==> src/rtl/risc16_mem_arbiter.sv <==
// Single-port SRAM arbiter for RISC16: the data port normally wins, and fetch wins
// after a bounded run of denied fetch cycles. Read data returns one cycle after the grant.
module risc16_mem_arbiter #(
  parameter int unsigned STARVE_MAX = 4
) (
  input  logic        clk,
  input  logic        rst,
  input  logic        i_req,
  input  logic [15:0] i_addr,
  output logic        i_gnt,
  output logic        i_rvalid,
  output logic [15:0] i_rdata,
  input  logic        d_req,
  input  logic [15:0] d_addr,
  input  logic [1:0]  d_we,
  input  logic [15:0] d_wdata,
  output logic        d_gnt,
  output logic        d_rvalid,
  output logic [15:0] d_rdata,
  output logic [15:0] m_addr,
  output logic [15:0] m_wdata,
  output logic        m_oe,
  output logic [1:0]  m_we,
  input  logic [15:0] m_rdata,
  output logic        starved
);

  typedef enum logic [1:0] {
    OWN_NONE,
    OWN_I,
    OWN_D
  } owner_t;

  localparam logic [3:0] STARVE_LIM = 4'(STARVE_MAX);

  // run rises one edge after reset is released, so no grant can occur in the release cycle.
  logic        run;
  owner_t      rd_owner, rd_owner_nxt;
  logic [3:0]  starve_cnt, starve_nxt;
  logic [15:0] i_hold, d_hold;
  logic        d_wr;

  always_comb begin
    d_wr         = |d_we;
    starved      = 1'b0;
    i_gnt        = 1'b0;
    d_gnt        = 1'b0;
    m_addr       = '0;
    m_wdata      = '0;
    m_oe         = 1'b0;
    m_we         = '0;
    rd_owner_nxt = OWN_NONE;
    starve_nxt   = '0;

    if (rst && run) begin
      starved = (starve_cnt == STARVE_LIM);
      if (starved && i_req) begin
        i_gnt = 1'b1;
      end else if (d_req) begin
        d_gnt = 1'b1;
      end else if (i_req) begin
        i_gnt = 1'b1;
      end
    end

    if (i_gnt) begin
      m_addr       = i_addr;
      m_oe         = 1'b1;
      rd_owner_nxt = OWN_I;
    end else if (d_gnt) begin
      m_addr = d_addr;
      if (d_wr) begin
        m_we    = d_we;
        m_wdata = d_wdata;
      end else begin
        m_oe         = 1'b1;
        rd_owner_nxt = OWN_D;
      end
    end

    // The counter stays clear until grants are enabled, then saturates at the limit.
    if (run && i_req && !i_gnt) begin
      starve_nxt = (starve_cnt == STARVE_LIM) ? starve_cnt : starve_cnt + 4'd1;
    end
  end

  always_ff @(posedge clk) begin
    if (!rst) begin
      run        <= 1'b0;
      rd_owner   <= OWN_NONE;
      starve_cnt <= '0;
      i_hold     <= '0;
      d_hold     <= '0;
    end else begin
      run        <= 1'b1;
      rd_owner   <= rd_owner_nxt;
      starve_cnt <= starve_nxt;
      if (rd_owner == OWN_I) i_hold <= m_rdata;
      if (rd_owner == OWN_D) d_hold <= m_rdata;
    end
  end

  // Returns are gated by rst, so a read in flight when reset is asserted is never reported.
  always_comb begin
    i_rvalid = rst && (rd_owner == OWN_I);
    d_rvalid = rst && (rd_owner == OWN_D);
    i_rdata  = '0;
    d_rdata  = '0;
    if (rst) begin
      i_rdata = i_rvalid ? m_rdata : i_hold;
      d_rdata = d_rvalid ? m_rdata : d_hold;
    end
  end

endmodule

==> config.mk <==
export PLATFORM = asap7
export DESIGN_NAME = risc16_mem_arbiter
export DESIGN_NICKNAME = d
export VERILOG_FILES = /design/src/rtl/risc16_mem_arbiter.sv
export SDC_FILE = /design/constraint.sdc
export NUM_CORES = 1
export LEC_CHECK = 0
export BUFFER_PORTS_ARGS = -buffer_cell BUFx2_ASAP7_75t_R
export CELL_PAD_IN_SITES_DETAIL_PLACEMENT = 1
export CELL_PAD_IN_SITES_GLOBAL_PLACEMENT = 1
export CORE_AREA = 1 1 10.8 11
export CORNER = BC
export CTS_CLUSTER_SIZE = 24
export DETAILED_ROUTE_END_ITERATION = 10
export DIE_AREA = 0 0 11.8 12
export PLACE_DENSITY_LB_ADDON = 0.12
export SLEW_MARGIN = 5
export SYNTH_ARGS = -nofsm -noshare
export SYNTH_HDL_FRONTEND = slang
export SYNTH_SLANG_ARGS = --single-unit
==> constraint.sdc <==
# times in ps, capacitances in fF
create_clock -name clk -period 348 [get_ports clk]
set_clock_uncertainty 5 [all_clocks]
set_input_delay 69.6 -clock clk [delete_from_list [all_inputs] [get_ports clk]]
set_output_delay 69.6 -clock clk [all_outputs]
set_load 2 [all_outputs]
# ---- Word-level counts from Yosys, hierarchy flattened
# Index checks and enable logic that the tools add are counted.
dict set report word_totals {
  regBits 39
  inputBits 70
  out_inout_bits 72
  word_cells 49
}
dict set report op_classes {
  n_addsub 1
  eq_ne 3
  mux 27
  n_bitwise 2
  n_reduce_logical 10
}
# op count
set op_table {}
lappend op_table {{$mux W16} 9}
lappend op_table {{$mux W1} 14}
lappend op_table {{$mux W2} 4}
lappend op_table {{$logic_and A1 B1 Y1} 6}
lappend op_table {{$add A4 B1 Y4 const B} 1}
lappend op_table {{$eq A4 B3 Y1 const B} 1}
lappend op_table {{$reduce_or A3 Y1} 1}
lappend op_table {{$eq A2 B1 Y1 const B} 1}
lappend op_table {{$eq A2 B2 Y1 const B} 1}
lappend op_table {{$not A1 Y1} 2}
lappend op_table {{$reduce_and A2 Y1} 1}
lappend op_table {{$reduce_or A2 Y1} 1}
lappend op_table {{$logic_not A1 Y1} 1}

# ---- Logic depth before layout (Yosys ltp)
# Gate-level depths: netlist (run 1).
dict set report logic_depth {
  depth_word 7
  ltp_mapped 6
  ltp_nobuf 4
}

# ---- Worst setup path before layout (run 1)
# Ideal clock, no wire load.
dict set report synth_path {
  kind {input -> output}
  from {input i_req}
  to {output m_wdata[0]}
  arrival_ps 166.9
  required_ps 273.4
  path_slack_ps 106.5
  cell_stages 5
  path_buffers 1
  cell_sequence {INVx1 > OR4x2 > AND4x2 > BUFx12f > AND2x4}
}
dict set report synth_between {
  elab_chain_len 5
  word_cells_on_any_way 9
  classes_between {8 x mux; 1 x reduce/logical}
}
# element line
set synth_rtl {}
lappend synth_rtl {{start: declaration} 8} ;# input logic i_req,
lappend synth_rtl {{$mux W1 or $logic_and A1 B1 Y1 (tied branches)} {61, 57}}
lappend synth_rtl {{$mux W1, on equally long branches} {59, 57}}
lappend synth_rtl {{$mux W1, on equally long branches} {57, 55}}
lappend synth_rtl {{$mux W1 or $mux W16 (tied branches)} {55, 70}}
lappend synth_rtl {{$mux W16 *} 66} ;# if (i_gnt) begin
lappend synth_rtl {{end: declaration} 21} ;# output logic [15:0] m_wdata,
# Mark *: on every way between the ends. The rest lies on a longest branch, timed or not.

# ---- Worst setup path in the final report (run 1)
dict set report layout_path {
  from {register starve_cnt[0]}
  to {output m_wdata[12]}
}
dict set report layout_between {
  elab_chain_len 6
  word_cells_on_any_way 8
  classes_between {1 x eq/ne; 6 x mux; 1 x reduce/logical}
}
# element line
set layout_rtl {}
lappend layout_rtl {{start: declaration} 39} ;# logic [3:0] starve_cnt, starve_nxt;
lappend layout_rtl {{start signal: assignment} 97} ;# starve_cnt <= starve_nxt;
lappend layout_rtl {{$eq A4 B3 Y1 *} 56} ;# starved = (starve_cnt == STARVE_LIM);
lappend layout_rtl {{$logic_and A1 B1 Y1 *} 57} ;# if (starved && i_req) begin
lappend layout_rtl {{$mux W1} 57}
lappend layout_rtl {{$mux W1} 55} ;# if (rst && run) begin
lappend layout_rtl {{$mux W16} 70} ;# end else if (d_gnt) begin
lappend layout_rtl {{$mux W16 *} 66}
# Marked as above.

==> results of run 1 <==
==> final cells by class <==
| type | instances | area [um^2] | area share (%) |
|---|---|---|---|
| tap | 72 | 2.10 | 4.78 |
| clock inverter | 1 | 0.0729 | 0.166 |
| timing repair buffer | 145 | 10.7 | 24.3 |
| inverter | 7 | 0.335 | 0.764 |
| multi-input combinational | 175 | 18.6 | 42.4 |
| sequential | 39 | 11.4 | 25.9 |
| clock buffer | 7 | 0.714 | 1.63 |
==> cells in the mapped netlist <==
cell type,count,area (um^2)
OR2x2_ASAP7_75t_R,1,0.0875
AO32x1_ASAP7_75t_R,16,1.87
OR3x1_ASAP7_75t_R,2,0.175
OR4x2_ASAP7_75t_R,1,0.117
AO31x2_ASAP7_75t_R,1,0.233
AND3x1_ASAP7_75t_R,23,2.01
DFFHQNx1_ASAP7_75t_R,39,11.4
AND2x4_ASAP7_75t_R,10,1.46
INVx1_ASAP7_75t_R,6,0.262
OA211x2_ASAP7_75t_R,64,7.46
INVx3_ASAP7_75t_R,1,0.0729
BUFx2_ASAP7_75t_R,24,1.75
NAND2x1_ASAP7_75t_R,35,3.06
AO21x1_ASAP7_75t_R,1,0.0875
AND2x2_ASAP7_75t_R,14,1.22
AND4x1_ASAP7_75t_R,2,0.204
NOR2x1_ASAP7_75t_R,1,0.0875
BUFx12f_ASAP7_75t_R,1,0.262
XOR2x2_ASAP7_75t_R,2,0.321
BUFx6f_ASAP7_75t_R,2,0.292
OAI21x1_ASAP7_75t_R,1,0.117
AND4x2_ASAP7_75t_R,1,0.117
==> power by group through the flow <==
stage                     sequential (mW)  clock, mW  combinational [mW]
after global routing                0.176      0.112              0.0776
after detailed placement            0.183          0              0.0741
final                               0.176      0.104              0.0739
after floorplan                     0.182          0              0.0436
after CTS                           0.176      0.107              0.0744
after global placement              0.183          0              0.0737
==> stage by stage <==
stage | utilization, % | hold slack, ps | setup slack (ps) | power (mW)
after floorplan | - | 45.6 | 107 | 0.226
after global placement | 45.4 | 49.3 | 59.5 | 0.257
after detailed placement | 45.4 | 49.6 | 57.5 | 0.257
after CTS | 46.2 | 24.2 | 32.3 | 0.357
after global routing | 46.2 | 23.0 | 23.0 | 0.366
final | 46.2 | 25.8 | 33.7 | 0.354
==> worst paths after layout <==
kind	from	endpoint	slack [ps]	cells past startpoint
worst min register to register	i_hold[12]$_SDFFE_PN0P_	i_hold[12]$_SDFFE_PN0P_	51	2
worst max register to register	rd_owner[1]$_SDFF_PP0_	d_hold[12]$_SDFFE_PN0P_	165	5
worst max-delay path	starve_cnt[0]$_SDFFE_PN0N_	m_wdata[12]	34	5
worst min-delay path	rst	run$_DFF_P_	26	1
==> per-layer routing <==
layer,GRT usage [%],up-vias
M1,-,1172
M2,14.5,1503
M3,12.3,187
M4,6.01,58
M5,3.17,0
M6,0,0
M7,0,-
==> state kept, by name (all words and copies together) (netlist names) <==
register,flops
d_hold,16
i_hold,16
rd_owner,2
run,1
starve_cnt,4
==> critical path: stages, from the launching register on <==
cell and delay, ps:
DFFHQNx1_ASAP7_75t_R 64, INVx3_ASAP7_75t_R 8, OR4x2_ASAP7_75t_R 46, AND4x2_ASAP7_75t_R 39
AND2x2_ASAP7_75t_R 23, BUFx2_ASAP7_75t_R 15
==> cells by family after synthesis <==
group           Yosys count  share of synthesized area (%)
simple gates             90                           26.2
flops                    39                           34.8
xor+xnor                  2                          0.983
compound gates           83                           29.9
buf+inv                  34                           8.08
==> metrics.txt, run 1 <==
share of power burned in registers between 40% and 50%; Detail Route Antenna Nets 0; estimated wirelength of the detail-placed design around 640 um; final critical-path share of the clock period 90.3%; status finished, final reports clean; cell at the root of the clock tree BUFx2_ASAP7_75t_R; clock latency on the worst-skew pair 38 ps; Int Power around 260 uW; warning count from the yosys run 1; Pleak a little under 30 nW; commonest cells after routing, fill and taps aside 146 x BUFx2_ASAP7_75t_R, 64 x OA211x2_ASAP7_75t_R, 39 x DFFHQNx1_ASAP7_75t_R; post-synthesis instance area between 30 and 40 um^2; core footprint 95.0 um^2; Final min period 314 ps; routability cong. 0.544; DRT Wirelength 850 um; post-synth cell types 22; largest net degree at the start of global routing 67; peak clock frequency supported by timing roughly 3200 MHz; TritonCTS clock tree done; worst setup path class reg2out; post-layout instance count excluding filler cells 446; PD cells 8060 nW/um^2; Data arrival, critical path between 200 and 250 ps; Synth Net Count 318; site row count 36; net switching component of the power between 90 and 100 uW; cell area reported after detailed placement 43.1 um^2; RSZ-0062 raised after global routing no; worst path required time 273 ps; number of storage elements in the synthesis netlist 39; Clock Sinks 39; length of the first detailed-routing pass in iterations 3; die extent in y roughly 12 um; post-CTS setup buffer count 0; post-synthesis sequential area ratio 34.8%; launching element type of the critical path flop; combinational share of power between 20% and 30%; summed negative setup slack over all endpoints 0 ps; Syn Inst Count 248; filler cell count ~690; most common cell after layout, fill and taps aside BUFx2_ASAP7_75t_R; switch share a little over a quarter; initial core utilization 34.4%; highest routed metal layer M5; summed area of non-filler cells in the final layout 43.9 um^2; via count of the first global-routing pass 2952; number of diodes added for antenna fixing 0; count of nets after finishing 443; M4 Wirelength ~130 um; area of the die 142 um^2; post-synthesis average cell area 0.132 um^2; final hold viol count 0; cts hold-fix bufs 0; Setup violations, final 0; detailed-route vias per instance 6.55; M2 WL 309 um; global-route usage over all layers 7.18%; pins over their slew limit 0; detailed-routed wire length on M3 351 um; Worst slew margin between 60 and 70%; number of max-cap violations 0; Inserted Clock Buffers 5; share of layout cells above drive strength 1 66.3%; number of remaining DRC errors 0; synth-to-layout area growth 34.5%; Clock transition at path regs ~26 ps; wire length of the first global-routing pass approximately 1.4 mm; routed via count 2920; iteration-0 DRC count of the detailed router 53; Min-Delay Path Class in2reg; post-cts gate resize count 0; average wire per standard cell 1.91 um; # H-tree levels 2; largest fanout on the critical path 18; largest voltage drop on the vdd net 0.00237 V; grt ovf 0; Placed Instances 438; buffer levels on the longest clock path 2; share of power burned in the clock network a little under 30%; input/output buffers roughly 140; I/O pin count 142; type of destination of the critical path output pin; worst slew pin tran 98.2 ps; die width 11.8 um
(Power assumes the default switching activity.)
==> run 2: changes to the inputs <==
--- a/config.mk
+++ b/config.mk
@@ -5,7 +5,6 @@
 export SDC_FILE = /design/constraint.sdc
 export NUM_CORES = 1
 export LEC_CHECK = 0
-export BUFFER_PORTS_ARGS = -buffer_cell BUFx2_ASAP7_75t_R
 export CELL_PAD_IN_SITES_DETAIL_PLACEMENT = 1
 export CELL_PAD_IN_SITES_GLOBAL_PLACEMENT = 1
 export CORE_AREA = 1 1 10.8 11
@@ -13,6 +12,7 @@
 export CTS_CLUSTER_SIZE = 24
 export DETAILED_ROUTE_END_ITERATION = 10
 export DIE_AREA = 0 0 11.8 12
+export DONT_BUFFER_PORTS = 1
 export PLACE_DENSITY_LB_ADDON = 0.12
 export SLEW_MARGIN = 5
 export SYNTH_ARGS = -nofsm -noshare
==> run 2 against run 1 <==
Compared with the run above:
- via count fell by 19%
- critical path depth unchanged
- combinational power shrank 49%
- clock-buffer cell count unchanged
- sequential share of layout area rose by 8.2 points
- die area did not move
- first-iteration DRC count is 17% lower
- register-to-register slack got worse by 8 ps
- core utilization down 11 points
==> metrics.txt, run 2 (same netlist as run 1, synthesis figures left out) <==
global-route usage over all layers between 6 and 7%; status finished, final reports clean; site row count 36; iteration-0 DRC count of the detailed router 44; cell repeated most along the worst path NAND2x1_ASAP7_75t_R; summed negative setup slack over all endpoints 0 ps; most common cell after layout, fill and taps aside OA211x2_ASAP7_75t_R; worst path required time 273 ps; register-to-register path setup slack 156 ps; RSZ-0062 raised after global routing no; cts hold-fix bufs 0; clock latency on the worst-skew pair ~39 ps; estimated wirelength of the detail-placed design ~540 um; area of combinational cells with multiple inputs 18.6 um^2; commonest cells after routing, fill and taps aside 64 x OA211x2_ASAP7_75t_R, 39 x DFFHQNx1_ASAP7_75t_R, 35 x NAND2x1_ASAP7_75t_R; core footprint 95.0 um^2; Min-Delay Path Class in2reg; worst slew pin tran around 110 ps; Tot Pwr 315 uW; buffer levels on the longest clock path 2; critical path's slowest cell DFFHQNx1_ASAP7_75t_R; largest net degree at the start of global routing 70; Reg-to-Reg End d_hold[2]$_SDFFE_PN0P_; pins over their slew limit 0; largest voltage drop on the vdd net 0.00211 V; detailed-route vias per instance 7.79; initial core utilization 34.4%; length of the first detailed-routing pass in iterations 2; final critical-path share of the clock period 86.9%; cell at the root of the clock tree BUFx2_ASAP7_75t_R; peak clock frequency supported by timing 3310 MHz; Clock Sinks 39; # H-tree levels 2; Inserted Clock Buffers 5; Setup violations, final 0; TritonCTS clock tree done; grt ovf 0; M2 WL about 270 um; number of remaining DRC errors 0; Final min period 303 ps; count of nets after finishing 300; cell breakdown of the critical path INVx1, NAND2x1, BUFx6f, NAND2x1, OA211x2; filler cell count 539; Pleak 21.6 nW; type of destination of the critical path output pin; DRT Wirelength 742 um; post-CTS setup buffer count 0; maximum single-stage delay on the critical path 46 ps; routed via count 2352; length in cells of the worst reg-to-reg path 5; I/O pin count ~140; PD cells about 9400 nW/um^2; launching instance or port of the critical path rd_owner[1]$_SDFF_PP0_; die extent in y 12 um; detailed-routed wire length on M3 277 um; number of diodes added for antenna fixing 0; input/output buffers 0; Placed Instances between 200 and 300; Data arrival, critical path between 200 and 250 ps; post-layout instance count excluding filler cells 302; largest fanout on the critical path 34; post-cts gate resize count 0; final hold viol count 0; via count of the first global-routing pass 2377; registers with the most flip-flops d_hold x16, i_hold x16, starve_cnt x4; Worst slew margin roughly two thirds; FF-to-FF Start rd_owner[1]$_SDFF_PP0_; average wire per standard cell around 2.5 um; worst setup path class reg2out; launching element type of the critical path flop; M4 Wirelength 129 um; wire length of the first global-routing pass 1.14 mm; share of layout cells above drive strength 1 ~45%; area of the die 142 um^2; storage element area around 11 um^2; number of max-cap violations 0; Detail Route Antenna Nets 0; routability cong. 0.553; Clock transition at path regs 26 ps; synth-to-layout area growth 2.28%; timing endpoint of the critical path d_rdata[2]; die width 11.8 um
[run 2: cell types whose count changed in the layout (fill, tap and decap cells not counted)]
cell,delta
BUFx3_ASAP7_75t_R,-2
BUFx2_ASAP7_75t_R,-141
INVx3_ASAP7_75t_R,-1
[run 2: final cells by class]
class / count / share of cell area, %
tap: 72 / 6.29
sequential: 39 / 34.1
timing repair buffer: 2 / 0.699
inverter: 7 / 1.00
multi-input combinational: 175 / 55.8
clock buffer: 7 / 2.14
[run 2: through the flow]
| step | hold WS (ps) | utilization (%) | instance area [um^2] | setup WS [ps] |
|---|---|---|---|---|
| after floorplan | 45.6 | - | 32.6 | 107 |
| after global placement | 49.6 | 34.4 | 32.7 | 84.5 |
| after detailed placement | 49.4 | 34.4 | 32.7 | 81.9 |
| after CTS | 13.9 | 35.1 | 33.4 | 46.8 |
| after global routing | 11.5 | 35.1 | 33.4 | 33.6 |
| final | 17.7 | 35.1 | 33.4 | 45.4 |
[run 2: where the power goes]
group / leakage, nW / internal, mW / switching [mW]
clock: 0.533 / 0.0457 / 0.0556
sequential: 6.40 / 0.174 / 0.00226
combinational: 14.6 / 0.0180 / 0.0197
[run 2: routing by layer]
layer,share of wire [%],global-route usage [%],up-vias
M7,0,0,-
M3,37,9.97,210
M5,8.6,3.31,0
M4,17,5.29,68
M1,-,-,885
M2,36,12.5,1189
M6,0,0,0
[run 2: worst max-delay path, delay by kind of cell (launching register included)]
family	cells	cell delay (ps)
buffers and inverters	2	42
AOI/OAI and AO/OA	1	31
DFF	1	46
and+or+nand+nor	2	55
[run 2: how the worst min path moves through the flow]
stage	startpoint	to	slack [ps]	cells past startpoint
5_1_grt	rst	run$_DFF_P_	11	0
3_3_place_gp	i_hold[5]$_SDFFE_PN0P_	i_hold[5]$_SDFFE_PN0P_	50	2
2_1_floorplan	starve_cnt[0]$_SDFFE_PN0N_	starve_cnt[0]$_SDFFE_PN0N_	46	2
3_5_place_dp	starve_cnt[2]$_SDFFE_PN0N_	starve_cnt[2]$_SDFFE_PN0N_	49	2
6_report	rst	run$_DFF_P_	18	0
4_1_cts	rst	run$_DFF_P_	14	0
==> run 3: changes to the inputs <==
--- a/config.mk
+++ b/config.mk
@@ -14,6 +14,7 @@
 export DIE_AREA = 0 0 11.8 12
 export DONT_BUFFER_PORTS = 1
 export PLACE_DENSITY_LB_ADDON = 0.12
+export RECOVER_POWER = 25
 export SLEW_MARGIN = 5
 export SYNTH_ARGS = -nofsm -noshare
 export SYNTH_HDL_FRONTEND = slang
==> run 3 against run 2 <==
Compared with the run above:
- clock-buffer cell count unchanged
- largest cell class unchanged
- sequential share of layout area about the same
- non-clock buffer count unchanged
- die area unchanged
- highest routed layer unchanged
- final cell count unchanged
- combinational power about the same
- register-to-register slack got worse by 9.6 ps
- sequential power about the same
- first-iteration DRC count unchanged
- critical path depth decreased by 1
==> metrics.txt, run 3 (same netlist as run 1, synthesis figures left out) <==
registers with the most flip-flops d_hold x16, i_hold x16, starve_cnt x4; worst slew pin tran 151 ps; Layout Utilization between 30% and 40%; grt ovf 0; # H-tree levels 2; routability cong. 0.553; Setup violations, final 0; Data arrival, critical path 237 ps; Detail Route Antenna Nets 0; buffer levels on the longest clock path 2; worst path required time 273 ps; detailed-route vias per instance 7.79; pins over their slew limit 0; cell breakdown of the critical path NAND2x1, OR4x1, AND4x2, AND2x2; worst setup path class reg2out; post-CTS setup buffer count 0; number of cells on the worst hold path 0; clock latency on the worst-skew pair 39 ps; length of the first detailed-routing pass in iterations 2; initial core utilization 34.4%; estimated wirelength of the detail-placed design 539 um; type of destination of the critical path output pin; input/output buffers 0; launching instance or port of the critical path starve_cnt[1]$_SDFFE_PN0N_; die width 11.8 um; number of remaining DRC errors 0; cell at the root of the clock tree BUFx2_ASAP7_75t_R; peak clock frequency supported by timing ~3200 MHz; Pleak 21.5 nW; area of the die 142 um^2; TritonCTS clock tree done; commonest cells after routing, fill and taps aside 64 x OA211x2_ASAP7_75t_R, 39 x DFFHQNx1_ASAP7_75t_R, 35 x NAND2x1_ASAP7_75t_R; summed area of non-filler cells in the final layout 33.4 um^2; length in cells of the worst reg-to-reg path 5; die extent in y 12 um; critical path's slowest cell AND4x2_ASAP7_75t_R; number of max-cap violations 0; Clock transition at path regs around 26 ps; launching element type of the critical path flop; RSZ-0062 raised after global routing no; PD cells roughly 9400 nW/um^2; site row count 36; most common cell after layout, fill and taps aside OA211x2_ASAP7_75t_R; largest voltage drop on the vdd net ~0.0021 V; Clock Sinks 39; worst hold start rst; register-to-register path setup slack 147 ps; Min-Delay Path Class in2reg; core footprint 95.0 um^2; Hold Slack around 18 ps; post-cts gate resize count 0; status finished, final reports clean; share of layout cells above drive strength 1 44.8%; average wire per standard cell 2.46 um; Worst slew margin 52.9%; timing endpoint of the critical path m_wdata[12]; Final min period between 300 and 400 ps; synth-to-layout area growth 2.19%; Inserted Clock Buffers 5; routed via count 2352; I/O pin count 142; wire length of the first global-routing pass approximately 1.1 mm; via count of the first global-routing pass 2377; summed negative setup slack over all endpoints 0 ps; DRT Wirelength 742 um; final critical-path share of the clock period 89.7%; largest net degree at the start of global routing 70; iteration-0 DRC count of the detailed router 44; largest fanout on the critical path 18; cts hold-fix bufs 0; final hold viol count 0; global-route usage over all layers ~6.2%; number of diodes added for antenna fixing 0; FF-to-FF Start rd_owner[0]$_SDFF_PN0_; count of nets after finishing 300; Reg-to-Reg End i_hold[3]$_SDFFE_PN0P_; cell area reported after detailed placement 32.7 um^2; maximum single-stage delay on the critical path 56 ps
run 3: where the power goes:
part | internal, mW | total (mW) | switching, mW | leakage [nW]
clock network | 0.0457 | 0.101 | 0.0556 | 0.533
logic | 0.0181 | 0.0379 | 0.0197 | 14.5
registers | 0.174 | 0.176 | 0.00226 | 6.40
run 3: how the worst min path moves through the flow:
| stage | end | slack [ps] |
|---|---|---|
| 2_1_floorplan | starve_cnt[0]$_SDFFE_PN0N_ | 46 |
| 3_3_place_gp | i_hold[5]$_SDFFE_PN0P_ | 50 |
| 3_5_place_dp | starve_cnt[2]$_SDFFE_PN0N_ | 49 |
| 4_1_cts | run$_DFF_P_ | 14 |
| 5_1_grt | run$_DFF_P_ | 11 |
| 6_report | run$_DFF_P_ | 18 |
run 3: worst max-delay path: cells and delay by family (launching register included):
family | cells | cell delay [ps]
AND/OR/NAND/NOR | 4 | 143
flip-flops | 1 | 52
run 3: area by class of cell:
class	instances	area, um^2
fill	537	61.6
multi-input combinational	175	18.6
sequential	39	11.4
tap	72	2.10
clock buffer	7	0.714
inverter	7	0.335
timing repair buffer	2	0.219
run 3: metrics by stage:
| stage | power [mW] | instances | worst slack [ps] |
|---|---|---|---|
| 4_1_cts | 0.319 | 302 | 46.8 |
| 5_1_grt | 0.325 | 302 | 25.0 |
| 6_report | 0.315 | 302 | 36.0 |
| 2_1_floorplan | 0.226 | 248 | 107 |
| 3_5_place_dp | 0.221 | 295 | 81.9 |
| 3_3_place_gp | 0.221 | 295 | 84.5 |
run 3: per-layer routing:
layer  up-vias  GRT usage [%]  routed length, um
M1         885              -                  -
M6           0              0                  0
M7           -              0                  0
M3         210           9.97                277
M4          68           5.29                129
M5           0           3.31                 64
M2        1189           12.5                270
